<file path="src/rtl/id_pkg.sv">
// Shared decode constants for the ID stage: opcodes, control field layout and
// the per-opcode control words driven into ID/EX.
package id_pkg;

   localparam int EX_W = 4;
   localparam int M_W  = 2;
   localparam int WB_W = 2;

   localparam logic [5:0] OP_R    = 6'b000000;
   localparam logic [5:0] OP_LW   = 6'b100011;
   localparam logic [5:0] OP_SW   = 6'b101011;
   localparam logic [5:0] OP_ADDI = 6'b001000;
   localparam logic [5:0] OP_BEQ  = 6'b000100;
   localparam logic [5:0] OP_J    = 6'b000010;

   localparam int EX_REG_DST    = 3;
   localparam int EX_ALU_SRC    = 2;
   localparam int M_MEM_READ    = 1;
   localparam int M_MEM_WRITE   = 0;
   localparam int WB_REG_WRITE  = 1;
   localparam int WB_MEM_TO_REG = 0;

   typedef struct packed {
      logic [EX_W-1:0] ex;
      logic [M_W-1:0]  m;
      logic [WB_W-1:0] wb;
   } ctrl_t;

   localparam ctrl_t CTRL_NONE = '{ex: 4'b0000, m: 2'b00, wb: 2'b00};
   localparam ctrl_t CTRL_R    = '{ex: 4'b1010, m: 2'b00, wb: 2'b10};
   localparam ctrl_t CTRL_LW   = '{ex: 4'b0100, m: 2'b10, wb: 2'b11};
   localparam ctrl_t CTRL_SW   = '{ex: 4'b0100, m: 2'b01, wb: 2'b00};
   localparam ctrl_t CTRL_ADDI = '{ex: 4'b0100, m: 2'b00, wb: 2'b10};
   localparam ctrl_t CTRL_BEQ  = '{ex: 4'b0001, m: 2'b00, wb: 2'b00};

   function automatic ctrl_t decode_ctrl(input logic [5:0] op);
      ctrl_t c;
      case (op)
         OP_R:    c = CTRL_R;
         OP_LW:   c = CTRL_LW;
         OP_SW:   c = CTRL_SW;
         OP_ADDI: c = CTRL_ADDI;
         OP_BEQ:  c = CTRL_BEQ;
         default: c = CTRL_NONE;
      endcase
      return c;
   endfunction

endpackage

</file>
<file path="src/rtl/id_hazard_unit.sv">
// Combinational hazard detection for the ID stage: load-use and beq operand
// hazards, plus EX/MEM-to-comparator forwarding when ID_BRANCH_FORWARD_EN is defined.
module id_hazard_unit
   import id_pkg::*;
#(
   parameter int REG_W = 5
) (
   input  logic             uses_rs,
   input  logic             uses_rt,
   input  logic             is_beq,
   input  logic [REG_W-1:0] rs,
   input  logic [REG_W-1:0] rt,
   input  logic [REG_W-1:0] ex_dst_reg,
   input  logic             ex_mem_read,
   input  logic             ex_reg_write,
   input  logic [REG_W-1:0] mem_dst_reg,
   input  logic             mem_reg_write,
   input  logic             mem_mem_read,
   output logic             stall,
   output logic             fwd_a,
   output logic             fwd_b
);

   logic ex_rs_hit, ex_rt_hit, mem_rs_hit, mem_rt_hit;
   logic load_use, ex_br_hazard, mem_br_hazard;

   // $0 is hard-wired, so it never creates a dependency
   assign ex_rs_hit  = uses_rs && (rs != '0) && (rs == ex_dst_reg);
   assign ex_rt_hit  = uses_rt && (rt != '0) && (rt == ex_dst_reg);
   assign mem_rs_hit = uses_rs && (rs != '0) && (rs == mem_dst_reg);
   assign mem_rt_hit = uses_rt && (rt != '0) && (rt == mem_dst_reg);

   assign load_use     = ex_mem_read & (ex_rs_hit | ex_rt_hit);
   assign ex_br_hazard = is_beq & ex_reg_write & (ex_rs_hit | ex_rt_hit);

`ifdef ID_BRANCH_FORWARD_EN
   assign mem_br_hazard = is_beq & mem_reg_write & mem_mem_read & (mem_rs_hit | mem_rt_hit);
   assign fwd_a         = is_beq & mem_reg_write & ~mem_mem_read & mem_rs_hit;
   assign fwd_b         = is_beq & mem_reg_write & ~mem_mem_read & mem_rt_hit;
`else
   logic unused_mem_read;
   assign unused_mem_read = mem_mem_read;
   assign mem_br_hazard   = is_beq & mem_reg_write & (mem_rs_hit | mem_rt_hit);
   assign fwd_a           = 1'b0;
   assign fwd_b           = 1'b0;
`endif

   assign stall = load_use | ex_br_hazard | mem_br_hazard;

endmodule

</file>
<file path="src/rtl/id_stage_pipelined.sv">
// MIPS instruction-decode stage: decode, beq/j resolution, hazard bubbles and
// the ID/EX register. Optional macro ID_BRANCH_FORWARD_EN enables EX/MEM branch forwarding.
module id_stage_pipelined
   import id_pkg::*;
#(
   parameter int DATA_W      = 32,
   parameter int PC_W        = 10,
   parameter int REG_W       = 5,
   parameter int STALL_CNT_W = 16
) (
   input  logic                   clock,
   input  logic                   reset,
   input  logic [31:0]            instruc,
   input  logic                   instr_valid,
   input  logic [PC_W-1:0]        current_PC,
   output logic [REG_W-1:0]       ra,
   output logic [REG_W-1:0]       rb,
   input  logic [DATA_W-1:0]      bus_a_in,
   input  logic [DATA_W-1:0]      bus_b_in,
   input  logic [REG_W-1:0]       mem_dst_reg,
   input  logic                   mem_reg_write,
   input  logic                   mem_mem_read,
   input  logic [DATA_W-1:0]      mem_result,
   output logic                   pc_write,
   output logic                   ifid_write,
   output logic                   if_flush,
   output logic                   pc_sel,
   output logic [PC_W-1:0]        target_address,
   output logic [EX_W-1:0]        ex_EX_control,
   output logic [M_W-1:0]         ex_M_control,
   output logic [WB_W-1:0]        ex_WB_control,
   output logic [DATA_W-1:0]      ex_bus_a,
   output logic [DATA_W-1:0]      ex_bus_b,
   output logic [DATA_W-1:0]      ex_immed,
   output logic [REG_W-1:0]       ex_dst_reg,
   output logic [STALL_CNT_W-1:0] stall_count
);

   localparam logic [STALL_CNT_W-1:0] CNT_ONE = 1;

   logic [5:0]        opcode;
   logic [REG_W-1:0]  rd, dst_reg;
   ctrl_t             ctrl;
   logic              is_beq, is_j, uses_rs, uses_rt;
   logic              stall_raw, stall, fwd_a, fwd_b, taken;
   logic [DATA_W-1:0] a_cmp, b_cmp, immed_ext;

   assign opcode = instruc[31:26];
   assign ra     = instruc[25:21];
   assign rb     = instruc[20:16];
   assign rd     = instruc[15:11];

   always_comb begin
      ctrl = CTRL_NONE;
      if (instr_valid) ctrl = decode_ctrl(opcode);
   end

   assign is_beq  = instr_valid && (opcode == OP_BEQ);
   assign is_j    = instr_valid && (opcode == OP_J);
   assign uses_rs = instr_valid && (opcode inside {OP_R, OP_LW, OP_SW, OP_ADDI, OP_BEQ});
   assign uses_rt = instr_valid && (opcode inside {OP_R, OP_SW, OP_BEQ});

   id_hazard_unit #(.REG_W(REG_W)) u_hazard (
      .uses_rs       (uses_rs),
      .uses_rt       (uses_rt),
      .is_beq        (is_beq),
      .rs            (ra),
      .rt            (rb),
      .ex_dst_reg    (ex_dst_reg),
      .ex_mem_read   (ex_M_control[M_MEM_READ]),
      .ex_reg_write  (ex_WB_control[WB_REG_WRITE]),
      .mem_dst_reg   (mem_dst_reg),
      .mem_reg_write (mem_reg_write),
      .mem_mem_read  (mem_mem_read),
      .stall         (stall_raw),
      .fwd_a         (fwd_a),
      .fwd_b         (fwd_b)
   );

   // Reset overrides any stall/redirect so fetch is free the moment reset asserts
   assign stall = stall_raw & reset;

   assign a_cmp = fwd_a ? mem_result : bus_a_in;
   assign b_cmp = fwd_b ? mem_result : bus_b_in;
   assign taken = reset & ~stall & (is_j | (is_beq & (a_cmp == b_cmp)));

   assign pc_write       = ~stall;
   assign ifid_write     = ~stall;
   assign pc_sel         = taken;
   assign if_flush       = taken;
   assign target_address = is_j ? instruc[PC_W-1:0] : current_PC + instruc[PC_W-1:0];

   assign dst_reg   = ctrl.ex[EX_REG_DST] ? rd : rb;
   assign immed_ext = {{(DATA_W-16){instruc[15]}}, instruc[15:0]};

   always_ff @(posedge clock or negedge reset) begin
      if (!reset) begin
         ex_EX_control <= '0;
         ex_M_control  <= '0;
         ex_WB_control <= '0;
         ex_bus_a      <= '0;
         ex_bus_b      <= '0;
         ex_immed      <= '0;
         ex_dst_reg    <= '0;
         stall_count   <= '0;
      end else begin
         ex_EX_control <= stall ? '0 : ctrl.ex;
         ex_M_control  <= stall ? '0 : ctrl.m;
         ex_WB_control <= stall ? '0 : ctrl.wb;
         ex_bus_a      <= bus_a_in;
         ex_bus_b      <= bus_b_in;
         ex_immed      <= immed_ext;
         ex_dst_reg    <= dst_reg;
         if (stall && (stall_count != '1)) stall_count <= stall_count + CNT_ONE;
      end
   end

endmodule

</file>
<file path="config.mk">
export PLATFORM = ihp-sg13g2
export DESIGN_NAME = id_stage_pipelined
export DESIGN_NICKNAME = d
export VERILOG_FILES = /design/src/rtl/id_pkg.sv /design/src/rtl/id_hazard_unit.sv /design/src/rtl/id_stage_pipelined.sv
export SDC_FILE = /design/constraint.sdc
export NUM_CORES = 1
export LEC_CHECK = 0
export BUFFER_PORTS_ARGS = -buffer_cell sg13g2_buf_4
export CORE_MARGIN = 20
export CORE_UTILIZATION = 41
export CTS_CLUSTER_DIAMETER = 50
export CTS_CLUSTER_SIZE = 7
export DETAILED_ROUTE_END_ITERATION = 10
export PLACE_DENSITY = 0.88
export SLEW_MARGIN = 20
export SYNTH_ARGS = -nofsm -noshare
export SYNTH_HDL_FRONTEND = slang
export SYNTH_SLANG_ARGS = --single-unit
export TNS_END_PERCENT = 10
</file>
<file path="constraint.sdc">
create_clock -name clock -period 1.5 [get_ports clock]
set_input_delay 0.075 -clock clock [delete_from_list [all_inputs] [get_ports clock]]
set_output_delay 0.075 -clock clock [all_outputs]
set_load 0.05 [all_outputs]
</file>
==> results.yml, run 1 <==
placement:
  gp_congestion: 0.618
  dpl-instance-area_um2: 12300
  portBuffers: 263
  dpl.cell_count: 672
  dp_hpwl_um: 19200
worst_setup_path:
  path_cells: "buf_8 -> a21o_1 -> a221oi_1 -> buf_2 -> buf_8 -> o21ai_1 -> nand4_1 -> o21ai_1 -> buf_2 -> or2_1 -> a22oi_1 -> nor4_2 -> buf_8"
  end_kind: "output port"
  slowest_stage: "nor4_2"
  slowest_delay_ns: 0.19
  timing.rr.start: "stall_count[1]$_DFFE_PN0P_"
  r2r_end: "stall_count[0]$_DFFE_PN0P_"
  reg2reg_setup_slack_ns: -0.04
  path_class: "in -> out"
  rr_worst_depth: 9
  cp_common_cell: "buf_8"
  critPathRequiredTime_ns: 1.42
  start_kind: "input pin"
  worstPathMaxFanout: 4
  cp.arrival_ns: 1.56
route:
  ant_nets: 0
  routed-wl-metal3_um: 11800
  metal4WireLength_um: 472
  wl_per_cell_um: 34.4
  wl_metal2_um: 15400
  vias: 4480
  first_iter_violations: 220
  firstDrtPassIters: 4
  wirelength_um: 27600
  drcViolationCount: 0
  routed_via_density: 5.58
timing:
  slew_headroom_pct: 87.3
  finClkSkew_ns: 0.00311
  drv_fanout: 1
  min_period_ns: 1.63
  rsz0062_at_grt: "true"
  fin_ws_ns: -0.130
  fmax_mhz: 613
  final-max-slew-violation-count: 0
  setup_viol: 15
  whs_ns: 0.0146
  final-hold-violation-count: 0
  tightest_slew_ns: 0.318
  timing.final.crit_share_pct: 109
synth:
  synth_compound_area_share_pct: 3.21
  ys_ff_latch: 107
  ys_warn_count: 1
  synth_fp_nets: 549
  synth.distinct_cells: 29
  netlist_area_um2: 8360
  synth_xor_area_share_pct: 14.2
  yosysSeqAreaShare_pct: 62.7
  synth_comb_area_leader: "XOR/XNOR gates"
  synth_cells: 401
  yosysTopAreaCell: "dfrbpq_1"
  synth_top_area_share_pct: 62.7
  synth_area_per_cell_um2: 20.8
  synthMuxAreaShare_pct: 1.52
  synth-simple-area-share_pct: 13.9
  synthTopCellsByArea: "dfrbpq_1, xnor2_1, xor2_1"
cts:
  cts_tree: "built"
  clk_pin_slew_ns: 0.03
  htree_num_levels: 4
  clock_latency_ns: 0.29
  cts_buffer_depth: 2
  cts_buffers: 17
  clock_sinks: 107
  cts_root_buf: "buf_8"
final_layout:
  fin_nets: 940
  layout-drive-gt1-share_pct: 40.2
  largestRegisters: "ex_bus_a (32), ex_bus_b (32)"
  antenna_cells: 0
  areaGrowthSynthToFinish_pct: 77.9
  fin_cells: 803
  fin_area_um2: 14900
min_path:
  hold_path.startpoint: "instruc[16]"
  worstHoldEndpoint: "ex_dst_reg[0]$_DFF_PN0_"
  whs_path_depth: 2
  hold_class: "in -> reg"
global_route:
  antenna_found_initial: 0
  grt_pass1_wl_um: 39400
  grtUsageTotal_pct: 10.8
  grt_max_degree: 17
  grt_pass1_vias: 4639
  overflow: 0
floorplan:
  core_region_area_um2: 19900
  num_rows: 37
  die_h_um: 183
  num_tap_cells: 0
  die_area_um2: 33400
  initial_utilization_pct: 41.9
  die_w_um: 183
  ios: 297
run:
  cap_viol_max_count: 0
pwr:
  power.density_nw_per_um2: 519
  power_mw: 7.71
  power_leakage_nw: 500
  ir_worst_vdd_mv: 6.76
outcome:
  run_status: "finished with violations"
  violations: "max-fanout violations, negative setup slack"
[Yosys cell counts]
| cell | n |
|---|---|
| a21o_1 | 2 |
| a21oi_1 | 5 |
| a21oi_2 | 1 |
| a221oi_1 | 2 |
| a22oi_1 | 5 |
| and2_1 | 6 |
| and3_1 | 3 |
| and3_2 | 1 |
| and4_1 | 2 |
| buf_1 | 34 |
| buf_2 | 1 |
| buf_8 | 1 |
| dfrbpq_1 | 107 |
| inv_1 | 17 |
| mux2_1 | 7 |
| nand2_1 | 21 |
| nand2b_1 | 2 |
| nand3_1 | 12 |
| nand4_1 | 14 |
| nor2_1 | 21 |
| nor2b_1 | 7 |
| nor3_1 | 22 |
| nor4_1 | 7 |
| nor4_2 | 2 |
| o21ai_1 | 11 |
| or2_1 | 5 |
| or4_1 | 1 |
| xnor2_1 | 51 |
| xor2_1 | 31 |
[layout by cell type, fill, tap and decap left out, types with 14 or more instances in the layout]
cell type / count
dfrbpq_1: 98
inv_1: 21
nor2_1: 15
buf_1: 56
xnor2_1: 51
dlygate4sd3_1: 86
buf_16: 17
nand2_1: 21
xor2_1: 31
buf_4: 255
nor3_1: 14
nand4_1: 14
[worst max-delay path: cells and delay by family]
kind	cells	cell delay [ns]
compound gates	5	0.55
simple gates	3	0.43
buf+inv	5	0.50
[how the worst max path moves through the flow]
stage	slack, ns	startpoint	endpoint
finish	-0.13	current_PC[0]	target_address[9]
global route	-0.22	instruc[0]	target_address[9]
CTS	-0.03	current_PC[0]	target_address[9]
detailed placement	-0.1	stall_count[1]$_DFFE_PN0P_	stall_count[5]$_DFFE_PN0P_
global placement	-0.08	stall_count[1]$_DFFE_PN0P_	stall_count[8]$_DFFE_PN0P_
floorplan	-0.19	ex_dst_reg[4]$_DFF_PN0_	pc_sel
[repair_timing]
item / in CTS / in global routing
pin swaps: 20 / 15
setup buffers: 11 / 4
endpoints found under the hold margin: 88 / 1
endpoints found under the setup margin: 21 / 25
hold buffers: 85 / 1
gates resized for setup: 20 / 17
[metrics by stage]
stage / worst slack (ns) / util, % / TNS, ns
6_report: -0.130 / 74.6 / -0.631
5_1_grt: -0.221 / 74.6 / -2.85
4_1_cts: -0.0305 / 73.7 / -0.179
3_5_place_dp: -0.0996 / 61.5 / -1.10
3_3_place_gp: -0.0758 / 61.5 / -0.847
2_1_floorplan: -0.187 / - / -2.15
[cell type report]
type | instances | area, um2
clock inverters | 5 | 27.2
flip-flops and latches | 107 | 5260
inverters | 17 | 94.3
fillers | 734 | 5070
clock buffers | 25 | 807
repair buffers | 408 | 5820
multi-input cells | 241 | 2860
[per-layer routing]
metal,track usage (%),part of all wire (%),vias up
Metal4,0.0405,1.7,4
Metal3,16.1,43,110
Metal5,0,0.018,-
Metal2,28.8,56,2161
Metal1,-,-,2205
[power by group]
part	internal, mW	switching (mW)
sequential	3.88	0.0327
combinational	0.599	0.663
clock	1.67	0.873
total	6.14	1.57
[logic make-up (layout without fill, tap and decap cells)]
group | after synthesis | after routing
AND/OR/NAND/NOR | 126 | 126
AO/OA/AOI/OAI | 26 | 26
XOR/XNOR | 82 | 82
flip-flops | 107 | 107
multiplexers | 7 | 7
buffers and inverters | 53 | 455
Note: power is estimated with default switching activity, not from simulation.
==> run 2: changes to the inputs <==
Settings changed: ABC_AREA set to 1, PLACE_DENSITY 0.88 to 0.89.
==> run 2 against run 1 <==
Net effect: the flow still finishes with violations (max-fanout violations, negative setup slack); flip-flop and latch count is the same; utilization grew 2.7 points; register-to-register slack lost 0.12 ns; setup slack lost 0.029 ns.
==> results.yml, run 2 <==
floorplan:
  initial_utilization_pct: 42.7
  die_w_um: 181
  core_region_area_um2: 19200
  die_h_um: 181
  die_area_um2: 32900
  num_rows: 36
  ios: 297
  num_tap_cells: 0
placement:
  portBuffers: 263
  gp_congestion: 0.625
  dp_hpwl_um: 20100
global_route:
  grt_pass1_wl_um: 43500
  overflow: 0
  grtUsageTotal_pct: 12.4
  grt_pass1_vias: 4722
  antenna_found_initial: 0
  grt_max_degree: 17
worst_setup_path:
  end_kind: "flop"
  timing.rr.start: "stall_count[0]$_DFFE_PN0P_"
  start_kind: "flop"
  path_cells: "nand2_2 -> nor2_2 -> inv_2 -> nor2_2 -> nand2_2 -> nor2_2 -> nand2_2 -> nor2b_2 -> nand2_2 -> nor2b_2 -> nand2_2 -> nor2b_2 -> nand2_2 -> nor2b_2 -> nand2_2 -> inv_2 -> a21oi_2 -> nand2b_2 -> nor2b_2"
  critPathRequiredTime_ns: 1.67
  slowest_stage: "dfrbpq_2"
  path_class: "reg -> reg"
  worstPathMaxFanout: 7
  cp_common_cell: "nand2_2"
  slowest_delay_ns: 0.19
  cp.arrival_ns: 1.83
  crit_start: "stall_count[0]$_DFFE_PN0P_"
synth:
  synth_area_per_cell_um2: 20.1
  ys.flop_type: "dfrbpq_1"
  yosysSeqAreaShare_pct: 63.9
  synthTopCellsByCount: "dfrbpq_1, nand2_1, xnor2_1"
  synth.most_common_cell: "dfrbpq_1"
  ys_warn_count: 1
  synth.distinct_cells: 28
  synth_top_area_share_pct: 63.9
  synth_cells: 407
  synth_fp_nets: 555
  netlist_area_um2: 8200
  ys_ff_latch: 107
  synthTopCellsByArea: "dfrbpq_1, xnor2_1, xor2_1"
  yosysTopAreaCell: "dfrbpq_1"
timing:
  fin_ws_ns: -0.159
  whs_ns: 0.0744
  rsz0062_at_grt: "true"
  final-hold-violation-count: 0
  fmax_mhz: 603
  timing.final.crit_share_pct: 111
  min_period_ns: 1.66
  tightest_slew_ns: 0.282
  slew_headroom_pct: 88.7
  drv_fanout: 1
  setup_viol: 19
  finClkSkew_ns: 0.00138
  final-max-slew-violation-count: 0
pwr:
  p_int_mw: 6.12
  power_leakage_nw: 461
  power.density_nw_per_um2: 522
  ir_worst_vdd_mv: 8.61
  clockPowerShare_pct: 33.4
  switching_share_pct: 20.9
  power_mw: 7.74
  combPwrFrac_pct: 16.0
  p_seq_share_pct: 50.6
  p_sw_mw: 1.62
cts:
  cts_tree: "built"
  clock_latency_ns: 0.29
  clock_sinks: 107
  cts_buffer_depth: 2
  cts_root_buf: "buf_8"
  cts_buffers: 17
  htree_num_levels: 4
  clk_pin_slew_ns: 0.03
final_layout:
  seqCellArea_um2: 5260
  layout_commonest_cell: "buf_4"
  antenna_cells: 0
  fin_nets: 982
  layout_common_cells: "buf_4, dfrbpq_1, buf_1"
  n_fill_cell: 649
  layout-drive-gt1-share_pct: 39.8
  multi_input_area_um2: 2680
  areaGrowthSynthToFinish_pct: 81.1
  largestRegisters: "ex_bus_a (32), ex_bus_b (32)"
outcome:
  run_status: "finished with violations"
  violations: "max-fanout violations, negative setup slack"
route:
  vias: 4752
  routed_via_density: 5.62
  first_iter_violations: 317
  wirelength_um: 30900
  ant_nets: 0
  wl_per_cell_um: 36.5
  drcViolationCount: 0
  firstDrtPassIters: 4
run:
  cap_viol_max_count: 0
min_path:
  hold_class: "in -> reg"
  hold_path.startpoint: "instruc[28]"
-- run 2: per-layer routing --
metal / part of all wire [%] / track usage, % / wire length, um
Metal5: 0.065 / 0 / 20
Metal2: 53 / 32.5 / 16300
Metal4: 4.9 / 0.515 / 1520
Metal3: 42 / 18.2 / 13100
-- run 2: critical path: cells and delay by family, from the launching register on --
family	cells	cell delay, ns
and+or+nand+nor	16	1.14
DFF	1	0.19
AOI/OAI and AO/OA	1	0.15
buffers and inverters	2	0.08
-- run 2: cells by family after synthesis --
family	synth area share, %
compound gates	2.99
xor+xnor	12.7
buf+inv	4.78
flops	63.9
mux	1.11
simple gates	14.4
-- run 2: final timing paths --
check	end	slack (ns)	cells after the start
setup / recovery	stall_count[1]$_DFFE_PN0P_	-0.16	19
hold / removal	ex_WB_control[0]$_DFF_PN0_	0.07	5
setup reg to reg	stall_count[1]$_DFFE_PN0P_	-0.16	19
hold reg to reg	stall_count[11]$_DFFE_PN0P_	0.30	1
max in group asynchronous	ex_bus_b[10]$_DFF_PN0_	0.79	4
min in group asynchronous	ex_bus_a[17]$_DFF_PN0_	0.14	2
-- run 2: what timing repair did --
action,in CTS,in global routing
setup buffers,30,3
resized for setup,12,15
endpoints found under the setup margin,21,27
hold endpoints to repair,85,0
hold buffers,85,0
pin swaps,8,9
-- run 2: power groups by stage --
stage,logic (mW),registers (mW),clock network [mW]
after floorplan,0.309,4.13,0
after global placement,1.01,3.94,0
after detailed placement,1.04,3.94,0
after CTS,1.18,3.91,2.56
after global routing,1.28,3.92,2.71
final,1.24,3.92,2.59
-- run 2: metrics by stage --
| step | util (%) | setup TNS, ns | setup slack, ns | area (um2) | std cells |
|---|---|---|---|---|---|
| after floorplan | - | -1.90 | -0.162 | 8240 | 407 |
| after global placement | 63.9 | -1.75 | -0.133 | 12300 | 698 |
| after detailed placement | 63.9 | -4.95 | -0.322 | 12300 | 698 |
| after CTS | 76.9 | -1.56 | -0.131 | 14800 | 844 |
| after global routing | 77.3 | -4.52 | -0.262 | 14800 | 846 |
| final | 77.3 | -2.11 | -0.159 | 14800 | 846 |
-- run 2: layout make-up --
cell class	instances	area share, %
clock buffers	26	5.49
clock inverters	5	0.183
flip-flops and latches	107	35.4
multi-input cells	240	18.1
inverters	26	0.990
repair buffers	442	39.8
